--- src/rtl/risc_v_pkg.sv ---
`default_nettype none
// ============================================================================
//  Module  : risc_v_pkg
//  Purpose : Shared constants for the RV32I load/store unit: data width,
//            funct3 access-size encodings and the controller state encoding.
//  Ports   : none (package)
//  Rev     : 1.0  initial release
// ============================================================================
package risc_v_pkg;

  localparam int DATA_W = 32;

  // RV32I funct3 encodings for loads/stores
  localparam logic [2:0] F3_B  = 3'b000;
  localparam logic [2:0] F3_H  = 3'b001;
  localparam logic [2:0] F3_W  = 3'b010;
  localparam logic [2:0] F3_BU = 3'b100;
  localparam logic [2:0] F3_HU = 3'b101;

  typedef enum logic [2:0] {
    S_IDLE   = 3'd0,
    S_LD_RD  = 3'd1,
    S_RMW_RD = 3'd2,
    S_ST_WR  = 3'd3,
    S_RESP   = 3'd4
  } lsu_state_t;

endpackage
`default_nettype wire

--- src/rtl/risc_v_lsu_align.sv ---
`default_nettype none
// ============================================================================
//  Module  : risc_v_lsu_align
//  Purpose : Combinational lane logic for the load/store unit.
//            - load_data  : byte/half/word picked from `word` by addr, then
//                           sign- or zero-extended according to funct3.
//            - store_word : `word` with the addressed lane(s) replaced by the
//                           low bits of `wdata` (whole `wdata` for SW).
//            - legal      : funct3 is a valid load encoding and the address is
//                           naturally aligned for the access size.
//  Ports   : funct3[2:0], addr[1:0], word[31:0], wdata[31:0] in;
//            load_data[31:0], store_word[31:0], legal out.
//  Rev     : 1.0  initial release
// ============================================================================
module risc_v_lsu_align
  import risc_v_pkg::*;
(
  input  logic [2:0]        funct3,
  input  logic [1:0]        addr,
  input  logic [DATA_W-1:0] word,
  input  logic [DATA_W-1:0] wdata,
  output logic [DATA_W-1:0] load_data,
  output logic [DATA_W-1:0] store_word,
  output logic              legal
);

  logic [7:0]  byte_sel;
  logic [15:0] half_sel;

  always_comb begin
    case (addr)
      2'd0:    byte_sel = word[7:0];
      2'd1:    byte_sel = word[15:8];
      2'd2:    byte_sel = word[23:16];
      default: byte_sel = word[31:24];
    endcase
    half_sel = addr[1] ? word[31:16] : word[15:0];
  end

  always_comb begin
    case (funct3)
      F3_B:    load_data = {{24{byte_sel[7]}}, byte_sel};
      F3_H:    load_data = {{16{half_sel[15]}}, half_sel};
      F3_W:    load_data = word;
      F3_BU:   load_data = {24'd0, byte_sel};
      F3_HU:   load_data = {16'd0, half_sel};
      default: load_data = '0;
    endcase
  end

  // Store lanes only depend on the size bits; the unsigned variants never
  // reach here as stores because they are rejected at acceptance.
  always_comb begin
    store_word = word;
    case (funct3[1:0])
      2'b00: begin
        case (addr)
          2'd0:    store_word[7:0]   = wdata[7:0];
          2'd1:    store_word[15:8]  = wdata[7:0];
          2'd2:    store_word[23:16] = wdata[7:0];
          default: store_word[31:24] = wdata[7:0];
        endcase
      end
      2'b01: begin
        if (addr[1]) store_word[31:16] = wdata[15:0];
        else         store_word[15:0]  = wdata[15:0];
      end
      default: store_word = wdata;
    endcase
  end

  always_comb begin
    case (funct3)
      F3_B, F3_BU: legal = 1'b1;
      F3_H, F3_HU: legal = ~addr[0];
      F3_W:        legal = (addr == 2'b00);
      default:     legal = 1'b0;
    endcase
  end

endmodule
`default_nettype wire

--- src/rtl/risc_v_load_store_unit.sv ---
`default_nettype none
// ============================================================================
//  Module  : risc_v_load_store_unit
//  Purpose : RV32I byte/half/word load/store unit in front of a word-addressed
//            memory (synchronous write, combinational read). Sub-word stores
//            are done as read-modify-write; illegal or misaligned requests
//            return an error without touching memory.
//  Ports   : clk, rst (async, active high)
//            req_valid/req_ready, req_we, req_funct3, req_addr, req_wdata
//            rsp_valid (1-cycle pulse), rsp_rdata, rsp_err
//            mem_addr, mem_din, mem_we (out), mem_dout (in)
//  Rev     : 1.0  initial release
// ============================================================================
module risc_v_load_store_unit #(
  parameter int ADDR_W = 32,
  parameter int DATA_W = 32   // only 32 is supported
) (
  input  logic              clk,
  input  logic              rst,
  input  logic              req_valid,
  output logic              req_ready,
  input  logic              req_we,
  input  logic [2:0]        req_funct3,
  input  logic [ADDR_W-1:0] req_addr,
  input  logic [DATA_W-1:0] req_wdata,
  output logic              rsp_valid,
  output logic [DATA_W-1:0] rsp_rdata,
  output logic              rsp_err,
  output logic [ADDR_W-1:0] mem_addr,
  output logic [DATA_W-1:0] mem_din,
  output logic              mem_we,
  input  logic [DATA_W-1:0] mem_dout
);

  import risc_v_pkg::lsu_state_t;
  import risc_v_pkg::S_IDLE;
  import risc_v_pkg::S_LD_RD;
  import risc_v_pkg::S_RMW_RD;
  import risc_v_pkg::S_ST_WR;
  import risc_v_pkg::S_RESP;
  import risc_v_pkg::F3_W;

  lsu_state_t        state;
  logic [2:0]        r_f3;
  logic [ADDR_W-1:0] r_addr;
  logic [DATA_W-1:0] r_wdata;
  logic [DATA_W-1:0] merge;
  logic [DATA_W-1:0] rdata_q;
  logic              err_q;

  logic              accept;
  logic              legal_req;
  logic [2:0]        al_f3;
  logic [1:0]        al_addr;
  logic [DATA_W-1:0] al_word;
  logic [DATA_W-1:0] al_load;
  logic [DATA_W-1:0] al_store;
  logic              al_legal;

  assign req_ready = (state == S_IDLE) & ~rst;
  assign accept    = req_valid & req_ready;

  // One aligner serves both phases: in IDLE it judges the incoming request,
  // afterwards it works on the latched request. The word input is the live
  // memory read during a load and the captured word during a store merge.
  assign al_f3   = (state == S_IDLE) ? req_funct3 : r_f3;
  assign al_addr = (state == S_IDLE) ? req_addr[1:0] : r_addr[1:0];
  assign al_word = (state == S_LD_RD) ? mem_dout : merge;

  risc_v_lsu_align u_align (
    .funct3     (al_f3),
    .addr       (al_addr),
    .word       (al_word),
    .wdata      (r_wdata),
    .load_data  (al_load),
    .store_word (al_store),
    .legal      (al_legal)
  );

  // The aligner accepts every load encoding; stores additionally exclude
  // the unsigned variants (funct3[2] set).
  assign legal_req = al_legal & ~(req_we & req_funct3[2]);

  always_ff @(posedge clk or posedge rst) begin
    if (rst) begin
      state   <= S_IDLE;
      r_f3    <= '0;
      r_addr  <= '0;
      r_wdata <= '0;
      merge   <= '0;
      rdata_q <= '0;
      err_q   <= 1'b0;
    end else begin
      case (state)
        S_IDLE: begin
          if (accept) begin
            r_f3    <= req_funct3;
            r_addr  <= req_addr;
            r_wdata <= req_wdata;
            if (!legal_req) begin
              rdata_q <= '0;
              err_q   <= 1'b1;
              state   <= S_RESP;
            end else if (!req_we) begin
              state   <= S_LD_RD;
            end else if (req_funct3 == F3_W) begin
              state   <= S_ST_WR;
            end else begin
              state   <= S_RMW_RD;
            end
          end
        end
        S_LD_RD: begin
          rdata_q <= al_load;
          err_q   <= 1'b0;
          state   <= S_RESP;
        end
        S_RMW_RD: begin
          merge <= mem_dout;
          state <= S_ST_WR;
        end
        S_ST_WR: begin
          rdata_q <= '0;
          err_q   <= 1'b0;
          state   <= S_RESP;
        end
        S_RESP: begin
          state <= S_IDLE;
        end
        default: begin
          state <= S_IDLE;
        end
      endcase
    end
  end

  // Memory-side and response strobes are pure decodes of the state register,
  // so reset forces them inactive without waiting for a clock.
  assign mem_we    = (state == S_ST_WR);
  assign rsp_valid = (state == S_RESP);
  assign mem_addr  = (state == S_LD_RD || state == S_RMW_RD || state == S_ST_WR)
                     ? {r_addr[ADDR_W-1:2], 2'b00} : '0;
  // For SW the aligner passes r_wdata straight through as the store word.
  assign mem_din   = mem_we ? al_store : '0;
  assign rsp_rdata = rdata_q;
  assign rsp_err   = err_q;

endmodule
`default_nettype wire

--- config.mk ---
export PLATFORM = ihp-sg13g2
export DESIGN_NAME = risc_v_load_store_unit
export DESIGN_NICKNAME = d
export VERILOG_FILES = /design/src/rtl/risc_v_pkg.sv /design/src/rtl/risc_v_lsu_align.sv /design/src/rtl/risc_v_load_store_unit.sv
export SDC_FILE = /design/constraint.sdc
export NUM_CORES = 1
export LEC_CHECK = 0
export ABC_AREA = 1
export BUFFER_PORTS_ARGS = -buffer_cell sg13g2_buf_2
export CORE_UTILIZATION = 37
export CTS_CLUSTER_SIZE = 8
export DETAILED_ROUTE_END_ITERATION = 7
export GPL_TIMING_DRIVEN = 0
export PLACE_DENSITY_LB_ADDON = 0.05
export SLEW_MARGIN = 10
export SYNTH_ARGS = -nofsm -noshare
export SYNTH_HDL_FRONTEND = slang
export SYNTH_SLANG_ARGS = --single-unit
--- constraint.sdc ---
create_clock -name clk -period 3.7 [get_ports clk]
set_input_delay 0.37 -clock clk [delete_from_list [all_inputs] [get_ports clk]]
set_output_delay 0.37 -clock clk [all_outputs]
set_load 0.01 [all_outputs]
==> results of run 1 <==
## cells by family (layout without fill, tap and decap cells)
family	after synthesis	in the layout	synth area share (%)
buffers and inverters	132	462	7.07
and+or+nand+nor	376	376	22.0
other	1	2	0.0543
DFF	135	135	49.5
muxes	59	59	8.01
AOI/OAI and AO/OA	188	188	13.4
## cells in the mapped netlist
library cell,number
nand2_1,248
nor3_1,5
tielo,1
buf_4,5
dfrbpq_1,135
a21oi_2,1
nor2_2,5
buf_2,13
buf_8,3
mux2_1,59
inv_4,2
a22oi_1,14
inv_2,2
nor2b_1,35
nand2b_1,4
a221oi_1,11
inv_1,71
nor2_1,37
a21oi_1,71
nor2b_2,2
nand3_1,28
nand2_2,11
buf_1,36
nor3_2,1
o21ai_1,91
## per-layer routing
| layer | global-route usage, % | vias up | part of all wire [%] |
|---|---|---|---|
| Metal3 | 16.9 | 156 | 48 |
| Metal4 | 0 | 2 | 2.7 |
| Metal2 | 23.4 | 3271 | 50 |
| Metal5 | 0 | - | 0.079 |
| Metal1 | - | 3685 | - |
## cell type report
type,count,share of cell area (%)
clock inverter,7,0.221
clock buffer,49,8.71
timing repair buffer,274,13.6
multi-input combinational,623,33.6
tie,2,0.0840
sequential,135,38.3
buffer,57,3.03
inverter,75,2.45
## registers in the layout, indices dropped and copies added (netlist names)
name       count
merge         32
r_wdata       32
r_f3           3
r_addr        32
state          3
rsp_rdata     32
rsp_err        1
## worst min-delay path, cell delays in order
cell and delay (ns):
buf_2 0.05, nor2_1 0.03, a21oi_1 0.04
## power groups by stage
stage | clock (mW) | combinational (mW) | sequential, mW
floorplan | 0 | 1.76 | 3.13
global placement | 0 | 2.58 | 3.19
detailed placement | 0 | 2.69 | 3.18
CTS | 1.86 | 2.71 | 3.17
global route | 1.93 | 3.00 | 3.21
finish | 1.84 | 2.70 | 3.16
## path summary, 6_finish.rpt
| path | to | cells after the start | start | slack (ns) |
|---|---|---|---|---|
| max in group asynchronous | merge[14] | 5 | rst | 2.58 |
| max | mem_din[19] | 13 | state[0] | 0.90 |
| min in group asynchronous | r_f3[2] | 3 | rst | 0.42 |
| min reg2reg | merge[26] | 2 | merge[26] | 0.29 |
| min | r_wdata[4] | 3 | req_wdata[4] | 0.18 |
| max reg2reg | rsp_rdata[5] | 16 | state[0] | 1.51 |
==> impl_results.md, run 1 <==
- Final instance area: between 15,000 and 20,000 µm²
- Die W: 225 µm
- Yosys top cell area share: 49.5%
- H-Tree Depth: 5
- Clk_skew: a little over 0.005 ns
- Tcrit/Tclk final: approximately three quarters
- Total global-route track usage: roughly a tenth
- RSZ-0062 raised after global routing: false
- Final setup viols: 0
- Psw: 2.42 mW
- Vias: between 7,000 and 8,000
- Max Cap Violations: 0
- Post-Place Cells: roughly 1,200
- Nets: 1,320
- Maximum clock rate: around 360 MHz
- Hold Crit Class: in -> reg
- CTS tree: done
- Post-synth design cell area: 13,400 µm²
- Yosys reg bits: around 140
- Final wirelength: about 38,000 µm
- Netlist cell types: 25
- Remaining DRCs: 0
- Yosys warning count: 1
- Max-fanout violation count: 1
- Worst path max stage delay: 0.32 ns
- Iter 0 DRT Violations: 308
- CP Max Fanout: 8
- IO Pins: 203
- Dominant cell type by area after synthesis: dfrbpq_1
- Tap Cells: 0
- WL Metal3: 18,000 µm
- Final hold slack: 0.177 ns
- Via density per instance: 5.82
- 1st-pass router iterations: 4
- Clk sinks: roughly 140
- Core Area: 35,100 µm²
- Post-CTS setup buffers: 0
- Failing checks: fanout limit
- Setup TNS Final: 0 ns
- Part of the power in registers: slightly above 40%
- Initial Util: 38.1%
- Peak supply drop: 0.00992 V
- Most frequent cells in the layout: nand2_1, buf_2, dfrbpq_1
- FF+latch area: 6610 µm²
- Endpoint arrival time on the critical path: between 2 and 2.5 ns
- Vias in the first global route: 7,554
- Worst slew margin: 84.4%
- Sequential share of the synthesized area: a little under 50%
- Metal2 WL: 18,700 µm
- Worst setup EP type: primary output
- Share of post-route cells with drive strength above 1: 24.1%
- Root buf cell: buf_8
- Status: finished with violations
- Max Slew Vio Count: 0
- Ranking of synthesized cells by area: dfrbpq_1, nand2_1, mux2_1
- Port Buf Inserts: 200
- Die ar.: 50,700 µm²
- Die height: 225 µm
- Delay-heaviest family, CP: buffers and inverters
- Synth Area per Inst: 15.0 µm²
- Grt ovf: 0
- Pre-CTS setup slack: between 1 and 1.5 ns
- Final ANT Viol Nets: 0
- CTS Hold Bufs: 0
- Initial antenna violation count: 0
- Mapped Cells: 891
- Critical Path RT: 3.33 ns
- Slew @ Worst Pin: slightly below 0.4 ns
- ANT cells: 0
- Cell Area, Placed: 15,700 µm²
- Gates resized, CTS repair: 0
- Clock Power Share: between 20% and 30%
- Comb power frac: 35.0%
- Metal4 WL post-DR: between 1000 and 1500 µm
- Fillers: approximately 2,100
- Cells along the critical path: buf_2, buf_1, nand2_1, buf_4, buf_1, buf_1, buf_1, buf_1, buf_1, o21ai_1, nand2_1, a21oi_1, buf_2
- Pwr Total: 7.70 mW
- Area of the multi-input gates: a little under 6000 µm²
- CP max-delay cell: o21ai_1
- Critical path type: reg -> out
- Worst skew pair latency: 0.37 ns
- Worst setup margin: 0.899 ns
- Non-Filler Instances: roughly 1,200
- Pwr dens: ~450 nW/µm²
- Sw frac: 31.4%
- Most common cell after layout, fill and taps aside: nand2_1
- Fin. Hold Viols: 0
- Most used cell, CP: buf_1
- Cell Int Power: ~5.3 mW
- CTS Buf Count: 49
- First-pass GRT wire length: 56,300 µm
- LEAKAGE: between 1000 and 1500 nW
- Final HPWL from detailed placement: between 30,000 and 40,000 µm
- Row Count: 49
- Setup crit start kind: register
- Post-layout util: about half
- Buf+Inv Stages, Crit Path: 9
- Wire per inst: between 30 and 40 µm
- Synthesis-to-finish area growth: 29.2%
- Clock slew at reported path FFs: 0.03 ns
- Placer Congestion: 0.552
- Largest net degree at the start of global routing: 17
- Min Tclk post-route: 2.80 ns
- Clock buffer depth: 3
(Power assumes the default switching activity.)
==> run 2: changes to the inputs <==
ABC_AREA = 0   (was 1)
clock period = 2.3 ns   (was 3.7 ns; I/O delays follow)
==> run 2 against run 1 <==
  * The flow still finishes with violations (fanout limit)
  * Sequential power increased by 62%
  * Worst setup slack got worse by 0.78 ns
  * Design area decreased by 1.8%
  * Core utilization decreased by 0.16 points
  * Flip-flop and latch count unchanged
  * Highest routed layer unchanged
  * Die area decreased by 2.4%
  * Wire length decreased by 3.5%
  * Clock skew increased by 0.0024 ns
  * Via count decreased by 13%
  * Cell count decreased by 19%
  * Combinational power increased by 14%
  * Area after synthesis decreased by 2.9%
==> impl_results.md, run 2 <==
- Status: finished with violations (unchanged)
- Min Tclk post-route: between 2 and 2.5 ns
- Hold Crit Class: in -> reg (unchanged)
- Yosys reg bits: 135 (unchanged)
- Worst skew pair latency: 0.37 ns (about the same)
- RR Startpoint: state[1] (was state[0])
- Fin. Hold Viols: 0 (unchanged)
- H-Tree Depth: 5 (unchanged)
- Slew @ Worst Pin: 0.448 ns (was 0.392 ns)
- Ys flop type: dfrbpq_1 (unchanged)
- Buf+Inv Stages, Crit Path: 7 (was 9)
- Tap Cells: 0 (unchanged)
- Final ANT Viol Nets: 0 (unchanged)
- Initial Util: 37.6% (was 38.1%)
- Clock buffer depth: 3 (unchanged)
- FF-to-FF path depth: 10 (was 16)
- Yosys warning count: 1 (unchanged)
- Sequential share of the synthesized area: 50.9% (was 49.5%)
- Wire per inst: 36.9 µm (was 30.9 µm)
- Die ar.: 49,400 µm² (was 50,700 µm²)
- Mapped Cells: 668 (was 891)
- RSZ-0062 raised after global routing: false (unchanged)
- Hold Crit Start: req_wdata[1] (was req_wdata[4])
- Setup TNS Final: 0 ns (unchanged)
- Count leader, synth: mux2_1 (was nand2_1)
- Failing checks: fanout limit (unchanged)
- Placer Congestion: 0.565 (was 0.552)
- Tcrit/Tclk final: 94.9%
- Worst path max stage delay: 0.18 ns (was 0.32 ns)
- Clk sinks: 135 (unchanged)
- Worst slew margin: 82.1% (was 84.4%)
- Setup crit start kind: register (unchanged)
- Endpoint arrival time on the critical path: 1.95 ns (was 2.43 ns)
- Max Cap Violations: 0 (unchanged)
- Synthesis-to-finish area growth: 30.5% (was 29.2%)
- Row Count: 49 (unchanged)
- Cells along the critical path: buf_8, or3_1, buf_4, buf_8, buf_4, mux2_2, buf_8, and2_1, buf_8, nor2b_2, a22oi_1, o21ai_1, buf_2 (was buf_2, buf_1, nand2_1, buf_4, buf_1, buf_1, buf_1, buf_1, buf_1, o21ai_1, nand2_1, a21oi_1, buf_2)
- Dominant cell type by area after synthesis: dfrbpq_1 (unchanged)
- Die W: 222 µm (was 225 µm)
- CP Max Fanout: 8 (unchanged)
- Nets: 1,085 (was 1,320)
- WL Metal3: 17,300 µm (was 18,000 µm)
- Yosys top cell area share: 50.9% (was 49.5%)
- Vias in the first global route: 6,708 (was 7,554)
- Reg2reg setup slack: 0.51 ns (was 1.51 ns)
- Vias: 6,186 (was 7,114)
- Pwr dens: 656 nW/µm² (was 446 nW/µm²)
- Peak supply drop: 0.00592 V (was 0.00992 V)
- Most used cell, CP: buf_8 (was buf_1)
- ANT cells: 0 (unchanged)
- Worst setup EP type: primary output (unchanged)
- Clk_skew: 0.00758 ns (was 0.00518 ns)
- Via density per instance: 6.27 (was 5.82)
- CP startpoint: state[1] (was state[0])
- Die height: 222 µm (was 225 µm)
- Area of the multi-input gates: 5740 µm² (was 5800 µm²)
- CTS tree: done (unchanged)
- Final HPWL from detailed placement: 29,900 µm (was 30,700 µm)
- Delay-heaviest family, CP: buffers and inverters (unchanged)
- Fillers: 2,024 (was 2,130)
- IO Pins: 203 (unchanged)
- Most common cell after layout, fill and taps aside: buf_2 (was nand2_1)
- R2R Path End: rsp_rdata[5] (unchanged)
- Core Area: 34,600 µm² (was 35,100 µm²)
- Final wirelength: 36,400 µm (was 37,700 µm)
- Grt ovf: 0 (unchanged)
- LEAKAGE: 1230 nW (was 1220 nW)
- Iter 0 DRT Violations: 283 (was 308)
- Netlist cell types: 31 (was 25)
- Final setup viols: 0 (unchanged)
- Critical Path RT: 2.07 ns (was 3.33 ns)
- Max Slew Vio Count: 0 (unchanged)
- Share of post-route cells with drive strength above 1: 31.4% (was 24.1%)
- CP max-delay cell: dfrbpq_1 (was o21ai_1)
- Largest net degree at the start of global routing: 17 (unchanged)
- Clock slew at reported path FFs: 0.03 ns (about the same)
- Port Buf Inserts: 198 (was 200)
- Most frequent cells in the layout: buf_2, mux2_1, dfrbpq_1 (was nand2_1, buf_2, dfrbpq_1)
- Most instantiated cells after synthesis: mux2_1, dfrbpq_1, nand2_1 (was nand2_1, dfrbpq_1, o21ai_1)
- CTS Buf Count: 49 (unchanged)
- FF+latch area: 6610 µm² (unchanged)
- Metal2 WL: 18,000 µm (was 18,700 µm)
- Hold path endpoint: r_wdata[1] (was r_wdata[4])
- Remaining DRCs: 0 (unchanged)
- Critical path type: reg -> out (unchanged)
- Initial antenna violation count: 0 (unchanged)
- First-pass GRT wire length: 52,300 µm (was 56,300 µm)
- Synth Area per Inst: 19.4 µm² (was 15.0 µm²)
- Ranking of synthesized cells by area: dfrbpq_1, mux2_1, nand2_1 (was dfrbpq_1, nand2_1, mux2_1)
- Post-layout util: 49.0% (was 49.2%)
- Maximum clock rate: between 400 and 500 MHz
- Post-synth design cell area: 13,000 µm² (was 13,400 µm²)
- Metal4 WL post-DR: 1170 µm (was 1030 µm)
- Root buf cell: buf_8 (unchanged)
- 1st-pass router iterations: 4 (unchanged)
- Max-fanout violation count: 1 (unchanged)
- Hold Path Stages: 2 (was 3)
- Total global-route track usage: 9.66% (was 9.92%)
-- run 2: cell count changes after synthesis, sizes merged, moves of 4 or more --
cell / change
o21ai: -84
a21oi: -54
a22oi: +27
nor2: -21
or3: +4
and2: +40
nor2b: -25
inv: -66
nand2: -175
a221oi: -10
nand4: +23
mux2: +101
nor3: +8
-- run 2: where the power goes --
group,internal [mW],total [mW],switching [mW]
registers,4.64,5.11,0.468
logic,1.71,3.08,1.37
clock network,2.07,2.93,0.860
total,8.42,11.1,2.70
-- run 2: cell type report --
| class | instances | share of cell area, % |
|---|---|---|
| Multi-Input combinational cell | 464 | 33.8 |
| Timing Repair Buffer | 265 | 14.1 |
| Clock inverter | 7 | 0.225 |
| Sequential cell | 135 | 39.0 |
| Clock buffer | 49 | 8.87 |
| Buffer | 56 | 3.55 |
| Tie cell | 2 | 0.0856 |
| Inverter | 9 | 0.300 |
-- run 2: cells by family after synthesis --
group | synth area share, %
other cells | 0.0559
mux | 22.6
compound gates | 5.42
buf+inv | 5.11
flops | 50.9
simple gates | 15.8
-- run 2: per-stage QoR --
stage	worst slack (ns)	std cells	hold WS [ns]	total power, mW	area [µm²]
floorplan	0.683	669	0.293	7.05	13000
global placement	0.109	867	0.285	7.96	14800
detailed placement	0.0556	927	0.288	8.15	15200
CTS	0.00165	983	0.0269	11.1	16800
global route	0.00141	987	0.0165	11.6	17000
finish	0.117	987	0.0539	11.1	17000
-- run 2: timing repair --
item | 4_1_cts | 5_1_grt
endpoints found under the setup margin | 22 | 21
setup buffers | 1 | 5
gates resized for setup | 18 | 16
hold buffers | 0 | 0
pin swaps | 1 | 7
hold endpoints to repair | 0 | 0
-- run 2: worst max-delay path by stage --
stage	endpoint	slack, ns	cells after the start
CTS	mem_din[21]	0.002	11
global route	mem_din[2]	0.001	12
global placement	r_wdata[8]	0.11	2
finish	mem_din[15]	0.12	13
detailed placement	mem_din[15]	0.06	15
floorplan	merge[0]	0.68	1
-- run 2: per-layer routing --
metal   vias up  track usage (%)  part of all wire, %
Metal1     3109                -                    -
Metal2     2937             22.2                   49
Metal3      137             16.7                   47
Metal4        3            0.231                  3.2
Metal5        -                0                0.077
==> run 3: changes to the inputs <==
CAP_MARGIN = 20   (was unset)
CORE_ASPECT_RATIO = 1.2   (was unset)
==> run 3 against run 2 <==
  * First-iteration DRC count increased by 3.2%
  * Worst hold slack got worse by 0.0018 ns
  * Sequential share of layout area is essentially flat
  * Worst setup slack lost 0.062 ns
  * Die area increased by 0.11%
  * Clock skew is 0.017 ns higher
  * The run still ends with fanout limit unresolved
  * Non-clock buffer count is 3 higher
  * Global-route usage rose by 0.32 points
  * Largest power group unchanged
  * Power rose by 0.20%
==> impl_results.md, run 3 (synthesis gave the netlist of run 2 again) <==
- Status: finished with violations (unchanged)
- Failing checks: fanout limit (unchanged)
- First-pass GRT wire length: 53,400 µm (was 52,300 µm)
- Max Slew Vio Count: 0 (unchanged)
- CTS Buf Count: 49 (unchanged)
- Hold Crit Class: in -> reg (unchanged)
- Final ANT Viol Nets: 0 (unchanged)
- Hold Path Stages: 2 (unchanged)
- Tap Cells: 0 (unchanged)
- Buf+Inv Stages, Crit Path: 8 (was 7)
- Final setup viols: 0 (unchanged)
- Port Buf Inserts: 198 (unchanged)
- Delay-heaviest family, CP: buffers and inverters (unchanged)
- Reg2reg setup slack: 0.51 ns (about the same)
- Wire per inst: 37.4 µm (was 36.9 µm)
- RSZ-0062 raised after global routing: true (was false)
- Pre-CTS setup slack: 0.129 ns (was 0.0556 ns)
- Die height: 240 µm (was 222 µm)
- Critical Path RT: 2.07 ns (about the same)
- RR Startpoint: state[2] (was state[1])
- R2R Path End: rsp_rdata[6] (was rsp_rdata[5])
- Remaining DRCs: 0 (unchanged)
- Nets: 1,088 (was 1,085)
- LEAKAGE: 1200 nW (was 1230 nW)
- Final wirelength: 37,000 µm (was 36,400 µm)
- CP Max Fanout: 8 (unchanged)
- Vias: 6,234 (was 6,186)
- Initial Util: 38.0% (was 37.6%)
- Worst setup EP type: primary output (unchanged)
- Slew @ Worst Pin: 0.391 ns (was 0.448 ns)
- Psw: 2.74 mW (was 2.70 mW)
- Final HPWL from detailed placement: 30,000 µm (was 29,900 µm)
- Worst setup margin: 0.0545 ns (was 0.117 ns)
- Peak supply drop: 0.00986 V (was 0.00592 V)
- 1st-pass router iterations: 5 (was 4)
- Via density per instance: 6.30 (was 6.27)
- Min Tclk post-route: 2.25 ns (was 2.18 ns)
- Clock slew at reported path FFs: 0.02 ns (was 0.03 ns)
- Pwr Total: 11.1 mW (about the same)
- Worst path max stage delay: 0.17 ns (was 0.18 ns)
- Max-fanout violation count: 1 (unchanged)
- Cells along the critical path: buf_8, or3_1, buf_4, buf_8, buf_4, mux2_1, buf_2, and2_1, buf_2, buf_4, nor2b_1, a22oi_1, o21ai_1, buf_2 (was buf_8, or3_1, buf_4, buf_8, buf_4, mux2_2, buf_8, and2_1, buf_8, nor2b_2, a22oi_1, o21ai_1, buf_2)
- FF-to-FF path depth: 10 (unchanged)
- Comb power frac: 27.5% (was 27.7%)
- Row Count: 53 (was 49)
- Fin. Hold Viols: 0 (unchanged)
- Most common cell after layout, fill and taps aside: buf_2 (unchanged)
- Vias in the first global route: 6,777 (was 6,708)
- Grt ovf: 0 (unchanged)
- Root buf cell: buf_8 (unchanged)
- Non-Filler Instances: 990 (was 987)
- Clk sinks: 135 (unchanged)
- Iter 0 DRT Violations: 292 (was 283)
- Critical path type: reg -> out (unchanged)
- Maximum clock rate: 445 MHz (was 458 MHz)
- Clock Power Share: 26.3% (about the same)
- Share of post-route cells with drive strength above 1: 31.1% (was 31.4%)
- Pwr dens: 658 nW/µm² (was 656 nW/µm²)
- Largest net degree at the start of global routing: 17 (unchanged)
- Most frequent cells in the layout: buf_2, mux2_1, dfrbpq_1 (unchanged)
- H-Tree Depth: 5 (unchanged)
- Placer Congestion: 0.581 (was 0.565)
- Max Cap Violations: 0 (unchanged)
- Die ar.: 49,500 µm² (was 49,400 µm²)
- Worst slew margin: 84.4% (was 82.1%)
- CTS tree: done (unchanged)
- IO Pins: 203 (unchanged)
- CP max-delay cell: dfrbpq_1 (unchanged)
- Part of the power in registers: 46.2% (was 45.9%)
- Tcrit/Tclk final: 97.6% (was 94.9%)
- Initial antenna violation count: 0 (unchanged)
- Hold Crit Start: req_wdata[13] (was req_wdata[1])
- ANT cells: 0 (unchanged)
- Post-Place Cells: 929 (was 927)
- Synthesis-to-finish area growth: 30.5% (about the same)
- Die W: 206 µm (was 222 µm)
- Worst skew pair latency: 0.38 ns (was 0.37 ns)
- Core Area: 34,100 µm² (was 34,600 µm²)
- Hold path endpoint: r_wdata[13] (was r_wdata[1])
- Clock buffer depth: 3 (unchanged)
- Endpoint arrival time on the critical path: 2.02 ns (was 1.95 ns)
- Setup crit start kind: register (unchanged)
- Sw frac: 24.6% (was 24.3%)
- Clk_skew: 0.0250 ns (was 0.00758 ns)
- Cell Int Power: 8.40 mW (was 8.42 mW)
- Total global-route track usage: 9.98% (was 9.66%)
[run 3: stage by stage]
step	utilization (%)	area (µm²)	hold WS [ns]	TNS [ns]
CTS	49.3	16800	0.0238	-0.0152
floorplan	-	13000	0.293	0
global route	49.6	16900	0.00406	-0.0328
detailed placement	44.7	15200	0.298	0
finish	49.6	16900	0.0521	0
global placement	43.3	14800	0.290	0
[run 3: timing repair]
item / 4_1_cts / 5_1_grt
hold buffers: 0 / 1
hold endpoints to repair: 0 / 1
setup endpoints to repair: 22 / 19
pin swaps: 1 / 4
setup buffers: 2 / 3
resized for setup: 11 / 15
[run 3: power by group through the flow]
stage          clock network (mW)  registers [mW]  logic [mW]
2_1_floorplan                   0            4.98        2.07
3_3_place_gp                    0            5.17        2.84
3_5_place_dp                    0            5.15        3.02
4_1_cts                      2.95            5.16        3.03
5_1_grt                      3.09            5.24        3.31
6_report                     2.93            5.14        3.07
[run 3: how the worst max path moves through the flow]
stage | from | endpoint | slack [ns] | cells after the start
floorplan | rst | merge[0] | 0.68 | 1
global placement | rst | rsp_rdata[6] | 0.13 | 2
detailed placement | state[0] | mem_din[15] | 0.13 | 15
CTS | state[2] | mem_din[15] | -0.02 | 12
global route | state[2] | mem_din[2] | -0.02 | 12
finish | state[1] | mem_din[15] | 0.05 | 14
[run 3: area by class of cell]
cell class,count,area [µm²]
Fill cell,1992,17200
Sequential cell,135,6610
Multi-Input combinational cell,464,5730
Timing Repair Buffer,266,2390
Clock buffer,49,1500
Buffer,58,606
Inverter,9,50.8
Clock inverter,7,38.1
Tie cell,2,14.5
[run 3: layer usage]
metal,global-route usage (%),wire length (µm),up-vias
Metal5,0,0,-
Metal4,0.292,1120,0
Metal2,23.7,18600,2981
Metal1,-,-,3101
Metal3,16.5,17300,152
